**config.mk**
```make
export PLATFORM = asap7
export DESIGN_NAME = sub_serial_flat
export DESIGN_NICKNAME = d
export VERILOG_FILES = /design/src/rtl/sub_serial_if.sv /design/src/rtl/sub_serial.sv /design/src/flat_wrapper.sv
export SDC_FILE = /design/constraint.sdc
export NUM_CORES = 1
export LEC_CHECK = 0
export ABC_AREA = 1
export BUFFER_PORTS_ARGS = -buffer_cell BUFx2_ASAP7_75t_R
export CAP_MARGIN = 20
export CORE_MARGIN = 0.5
export CORE_UTILIZATION = 45
export CORNER = BC
export DETAILED_ROUTE_END_ITERATION = 8
export PLACE_DENSITY = 0.64
export SLEW_MARGIN = 10
export SYNTH_ARGS = -nofsm -noshare
export SYNTH_HDL_FRONTEND = slang
export SYNTH_SLANG_ARGS = --single-unit
```
**constraint.sdc**
```tcl
# times in ps, capacitances in fF
create_clock -name clk -period 270 [get_ports clk]
set_input_delay 67.5 -clock clk [delete_from_list [all_inputs] [get_ports clk]]
set_output_delay 67.5 -clock clk [all_outputs]
set_load 5 [all_outputs]
```
**src/rtl/sub_serial_if.sv**
```systemverilog
// Operand/result handshake bundle for the bit-serial subtractor.
// master drives req/x/y; slave returns ack/r/bo.
interface sub_serial_if #(
  parameter int N = 8
);
  logic         req;
  logic [N-1:0] x;
  logic [N-1:0] y;
  logic         ack;
  logic [N-1:0] r;
  logic         bo;

  modport master (
    output req, x, y,
    input  ack, r, bo
  );

  modport slave (
    input  req, x, y,
    output ack, r, bo
  );
endinterface

```
**src/rtl/sub_serial.sv**
```systemverilog
// Bit-serial N-bit subtractor r = x - y, LSB first, one full-subtractor cell.
// Ports: clk, rst (async active-low), bus (req/x/y in, ack/r/bo out).
module sub_serial #(
  parameter int N = 8
) (
  input  logic        clk,
  input  logic        rst,
  sub_serial_if.slave bus
);
  localparam int CW = $clog2(N) + 1;

  typedef enum logic [1:0] {
    IDLE,
    BUSY,
    DONE
  } state_t;

  state_t r_state;
  state_t w_nstate;

  logic [N-1:0]  r_xs;
  logic [N-1:0]  r_ys;
  logic [N-1:0]  r_r;
  logic          r_borrow;
  logic          r_bo;
  logic          r_ack;
  logic [CW-1:0] r_cnt;

  logic          w_a;
  logic          w_b;
  logic          w_d;
  logic          w_bnext;
  logic          w_last;
  logic [N-1:0]  w_rnext;

  assign w_a     = r_xs[0];
  assign w_b     = r_ys[0];
  assign w_d     = w_a ^ w_b ^ r_borrow;
  assign w_bnext = (~w_a & w_b) | (~(w_a ^ w_b) & r_borrow);
  assign w_last  = (r_cnt == CW'(N - 1));

  // Difference bits enter at the MSB so bit 0 lands in r[0] after N shifts.
  generate
    if (N == 1) begin : g_one
      assign w_rnext = w_d;
    end else begin : g_many
      assign w_rnext = {w_d, r_r[N-1:1]};
    end
  endgenerate

  always_comb begin
    w_nstate = r_state;
    unique case (r_state)
      IDLE:    if (bus.req) w_nstate = BUSY;
      BUSY:    if (w_last)  w_nstate = DONE;
      DONE:    if (!bus.req) w_nstate = IDLE;
      default: w_nstate = IDLE;
    endcase
  end

  always_ff @(posedge clk or negedge rst) begin
    if (!rst) begin
      r_state  <= IDLE;
      r_xs     <= '0;
      r_ys     <= '0;
      r_r      <= '0;
      r_borrow <= 1'b0;
      r_bo     <= 1'b0;
      r_ack    <= 1'b0;
      r_cnt    <= '0;
    end else begin
      r_state <= w_nstate;
      r_ack   <= (w_nstate == DONE);
      unique case (r_state)
        IDLE: begin
          if (bus.req) begin
            r_xs     <= bus.x;
            r_ys     <= bus.y;
            r_borrow <= 1'b0;
            r_cnt    <= '0;
          end
        end
        BUSY: begin
          r_r      <= w_rnext;
          r_xs     <= r_xs >> 1;
          r_ys     <= r_ys >> 1;
          r_borrow <= w_bnext;
          r_cnt    <= r_cnt + CW'(1);
          if (w_last) r_bo <= w_bnext;
        end
        default: ;
      endcase
    end
  end

  assign bus.ack = r_ack;
  assign bus.r   = r_r;
  assign bus.bo  = r_bo;
endmodule

```
**src/flat_wrapper.sv**
```systemverilog
// flat-port wrapper written by rule: the top's interface ports become plain ports
module sub_serial_flat 
#(
  parameter int N = 8
)
  (clk, rst, bus_req, bus_x, bus_y, bus_ack, bus_r, bus_bo);
  sub_serial_if #(.N(N)) bus_i ();
  input  logic clk;
  input  logic rst;
  input wire logic [$bits(bus_i.req)-1:0] bus_req;
  input wire logic [$bits(bus_i.x)-1:0] bus_x;
  input wire logic [$bits(bus_i.y)-1:0] bus_y;
  output wire logic [$bits(bus_i.ack)-1:0] bus_ack;
  output wire logic [$bits(bus_i.r)-1:0] bus_r;
  output wire logic [$bits(bus_i.bo)-1:0] bus_bo;
  assign bus_i.req = bus_req;
  assign bus_i.x = bus_x;
  assign bus_i.y = bus_y;
  assign bus_ack = bus_i.ack;
  assign bus_r = bus_i.r;
  assign bus_bo = bus_i.bo;
  sub_serial #(.N(N)) u_core (.clk(clk), .rst(rst), .bus(bus_i));
endmodule
```
# == Word-level counts from Yosys, hierarchy flattened ==
# Index checks and enable logic that the tools add are counted.
# op_classes
n_mux,12
bitwise,7
reduce_logical,4
eq_ne,5
add_sub_neg,1
# ops
cell,count
$pmux 8 s2,2
$mux 8,2
$pmux 4 s2,1
$mux 2,3
$pmux 2 s3,1
$add 4x1->4 const B,1
$eq 2x2->1 const B,2
$eq 4x3->1 const B,1
$mux 4,1
$reduce_and 2->1,2
$and 1x1->1,2
$eq 2x1->1 const B,1
$logic_not 2->1,1
$ne 2x2->1 const B,1
$not 1->1,2
$pmux 1 s2,1
$reduce_bool 2->1,1
$xor 1x1->1,2
$mux 1,1
$or 1x1->1,1
# word_totals
inputBits,19
elab_cells,37
out_inout_bits,10
regBits,33

# == Depth between registers and ports, before layout ==
# depth
word_depth,5
depth_mapped,6
mapped_depth_nobuf,5

# == Least setup slack after synthesis ==
# Ideal clock, no wire load.
# synth_path
kind,register to register
start,register u_core.bus.ack (netlist name)
end,register u_core.r_ys[6]
path_buffers,1
t_arrival_ps,140.3
stages_incl_launch_ff,7
t_required_ps,254.9
path_slack_ps,114.7
setup_time_ps,15.1
period_less_slack_ps,155.3
cell_sequence,DFFASRHQNx1 -> INVx3 -> NOR2x2 -> BUFx6f -> NAND2x2 -> NAND2x1 -> OAI21x1
# synth_rtl
item,line_no,rtl
to (signal assigned),sub_serial.sv:78,r_ys <= bus.y;
to (signal assigned),sub_serial.sv:86,r_ys <= r_ys >> 1;
to (decl),sub_serial.sv:22,logic [N-1:0] r_ys;

# == Final worst setup path ==
# layout_path
start,"register u_core.r_ack, in the netlist u_core.bus.ack"
end,output port bus_ack
# layout_rtl
item,line_no,rtl
from (decl),sub_serial.sv:26,logic r_ack;
from (signal assigned),sub_serial.sv:73,r_ack <= (w_nstate == DONE);
to (decl),flat_wrapper.sv:13,output wire logic [$bits(bus_i.ack)-1:0] bus_ack;
# No word-level cell between the ends.

==> flow_metrics.env <==
export IMPL_gp_congestion=0.525
export IMPL_clk_latency_ps=37
export IMPL_p_leak_nw=14.2
export IMPL_dieArea_um2=75.5
export IMPL_drtIter0Drc=26
export IMPL_clkSlewWorstSetupHoldPaths_ps=24
export IMPL_ctsResizeCount=0
export IMPL_cts_sinks=32
export IMPL_postCtsSetupRepairBufs=0
export IMPL_synthCells=192
export IMPL_max_vdd_ir_drop_mv=5.65
export IMPL_clockBufferDepth=2
export IMPL_setup_violations=0
export IMPL_period_minus_slack_ps=202
export IMPL_max_stage_delay_ps=62
export IMPL_grt_pass1_wl_um=694
export IMPL_path_cells="INVx3 -> BUFx2"
export IMPL_start_util=0.462
export IMPL_setup_worst_path_start_class="register"
export IMPL_critPathTopFamily="flip-flops"
export IMPL_synth_warnings=1
export IMPL_dpl_cell_count=302
export IMPL_synthTopCellsByArea="DFFASRHQNx1, NAND2x1, NOR2x1"
export IMPL_grt_max_degree=33
export IMPL_synth_top_area_frac=0.456
export IMPL_io_buffers=28
export IMPL_holdWs_ps=40.5
export IMPL_finalCritPeriodShare=0.749
export IMPL_tns_ps=0
export IMPL_core_area_um2=57.6
export IMPL_rsz0062_at_grt="false"
export IMPL_drc=0
export IMPL_cts_made_buffers=5
export IMPL_synth_area_leader_cell="DFFASRHQNx1"
export IMPL_die_h_um=8.69
export IMPL_ios=29
export IMPL_synth_most_common_cell="NAND2x1"
export IMPL_cp_num_buf_inv=2
export IMPL_die_w_um=8.69
export IMPL_syn2layout_area_growth_pct=18.7
export IMPL_synth_seq_area_share=0.456
export IMPL_cp_arrival_ps=135
export IMPL_fmax_mhz=4950
export IMPL_viasPerCell=5.21
export IMPL_fill_cells=360
export IMPL_fin_nets=273
export IMPL_syn_cell_area_um2=26.6
export IMPL_worst_pin_slew_ps=110
export IMPL_synth_seq_cells=32
export IMPL_path_class="register to primary output"
export IMPL_cts_tree="done"
export IMPL_critPathSlowestCell="DFFASRHQNx1"
export IMPL_diodes=0
export IMPL_cp_end_kind="primary output"
export IMPL_outcome="finished clean"
export IMPL_powerDensity_nw_per_um2=32900
export IMPL_first_pass_iters=2
export IMPL_drive_gt1_frac=0.209
export IMPL_cp_max_fo=5
export IMPL_finalHoldViolCount=0
export IMPL_syn_area_per_cell_um2=0.139
export IMPL_max_slew_margin=0.657
export IMPL_hpwl_um=276
export IMPL_finalClockSkew_ps=3.09
export IMPL_ys_async_sr_fraction=1.00
export IMPL_grt_usage=0.0721
export IMPL_overflow=0
export IMPL_root_buffer="BUFx2"
export IMPL_cts_hold_buffers=0
export IMPL_slew_violations=0
export IMPL_required_ps=203
export IMPL_synthTopCellsByCount="NAND2x1, DFFASRHQNx1, INVx1, NOR2x1, OAI21x1"
export IMPL_synth_cell_types=24
export IMPL_antenna_left=0
export IMPL_grt_pass1_vias=1641
export IMPL_detail_route_wl_per_cell_um=1.26
export IMPL_final_cells=310
export IMPL_wl_um=390
export IMPL_cap_violations=0
export IMPL_hp_class="input pin to register"
export IMPL_h_tree_depth=2
export IMPL_vias=1615
export IMPL_ys_flop_type="DFFASRHQNx1"
export IMPL_fp_row_count=28
==> logic make-up (layout without fill, tap and decap cells) <==
group,count (synthesis),count (layout),share of synthesized area
and+or+nand+nor,81,81,0.284
AOI/OAI and AO/OA,34,34,0.141
DFF,32,32,0.456
buffers and inverters,42,73,0.103
xor gates and xnor gates,1,1,0.00603
other,1,32,0.00164
adders and majority gates,1,1,0.00767
==> per-layer routing <==
metal | global-route usage | vias up | routed length [um]
M1 | - | 660 | -
M2 | 0.179 | 883 | 169
M3 | 0.130 | 48 | 189
M4 | 0.0249 | 24 | 20
M5 | 0.0232 | 0 | 12
M6 | 0 | 0 | 0
M7 | 0 | - | 0
==> final timing paths <==
check,startpoint,endpoint,slack [ps],cells past startpoint
setup / recovery,u_core.bus.ack,bus_ack,68,2
hold / removal,bus_y[5],u_core.r_ys[5],40,3
setup reg to reg,u_core.r_state[0],u_core.r_ys[1],77,5
hold reg to reg,u_core.r_cnt[3],u_core.r_cnt[3],42,1
max in group asynchronous,rst,u_core.bus.ack,201,1
min in group asynchronous,rst,u_core.bus.r[3],44,1
==> cell type report <==
class | count | area (um2) | share of cell area
inverters | 34 | 1.59 | 0.0503
repair buffers | 31 | 2.36 | 0.0748
multi-input cells | 117 | 11.7 | 0.370
flip-flops and latches | 32 | 12.1 | 0.384
tie cells | 32 | 1.40 | 0.0443
well taps | 56 | 1.63 | 0.0517
clock buffers | 7 | 0.714 | 0.0226
clock inverters | 1 | 0.0729 | 0.00231
==> power by group <==
| group | switching [mW] | internal, mW |
|---|---|---|
| combinational | 0.340 | 0.211 |
| clock | 0.0625 | 0.0601 |
| sequential | 0.0714 | 0.295 |
| total | 0.474 | 0.566 |
==> tightest hold or removal path, cell delays in order <==
cell,delay (ps)
BUFx2,11
NOR2x1,8
OAI21x1,6
==> state kept, by name (all words and copies together) (netlist names) <==
register	cells
u_core.r_state	1
u_core.bus.ack	1
u_core.r_cnt	4
u_core.bus.bo	1
u_core.r_ys	8
u_core.r_borrow	1
u_core.r_xs	8
u_core.bus.r	8
==> metrics by stage <==
stage / util / area (um2) / setup WS, ps / power [mW]
floorplan: - / 28.0 / 115 / 0.883
global placement: 0.535 / 30.8 / 79.0 / 0.924
detailed placement: 0.535 / 30.8 / 78.4 / 0.927
CTS: 0.549 / 31.6 / 66.4 / 1.05
global route: 0.549 / 31.6 / 61.9 / 1.09
finish: 0.549 / 31.6 / 67.9 / 1.04
==> cell usage in the layout, fill, tap and decap left out <==
cell type	n
BUFx2	33
XOR2x2	1
AO21x1	9
DFFASRHQNx1	32
INVx4	1
INVx1	31
OA21x2	1
BUFx3	2
OAI22x1	1
NAND3x1	1
NAND2x1	45
OAI21x1	18
BUFx6f	1
AND3x1	1
NOR2x2	1
INVx3	3
BUFx8	2
AO22x1	3
AND2x2	2
TIEHIx1	32
NAND2x2	6
AOI21x1	2
FAx1	1
NOR2x1	25
Note: power is estimated with default switching activity, not from simulation.
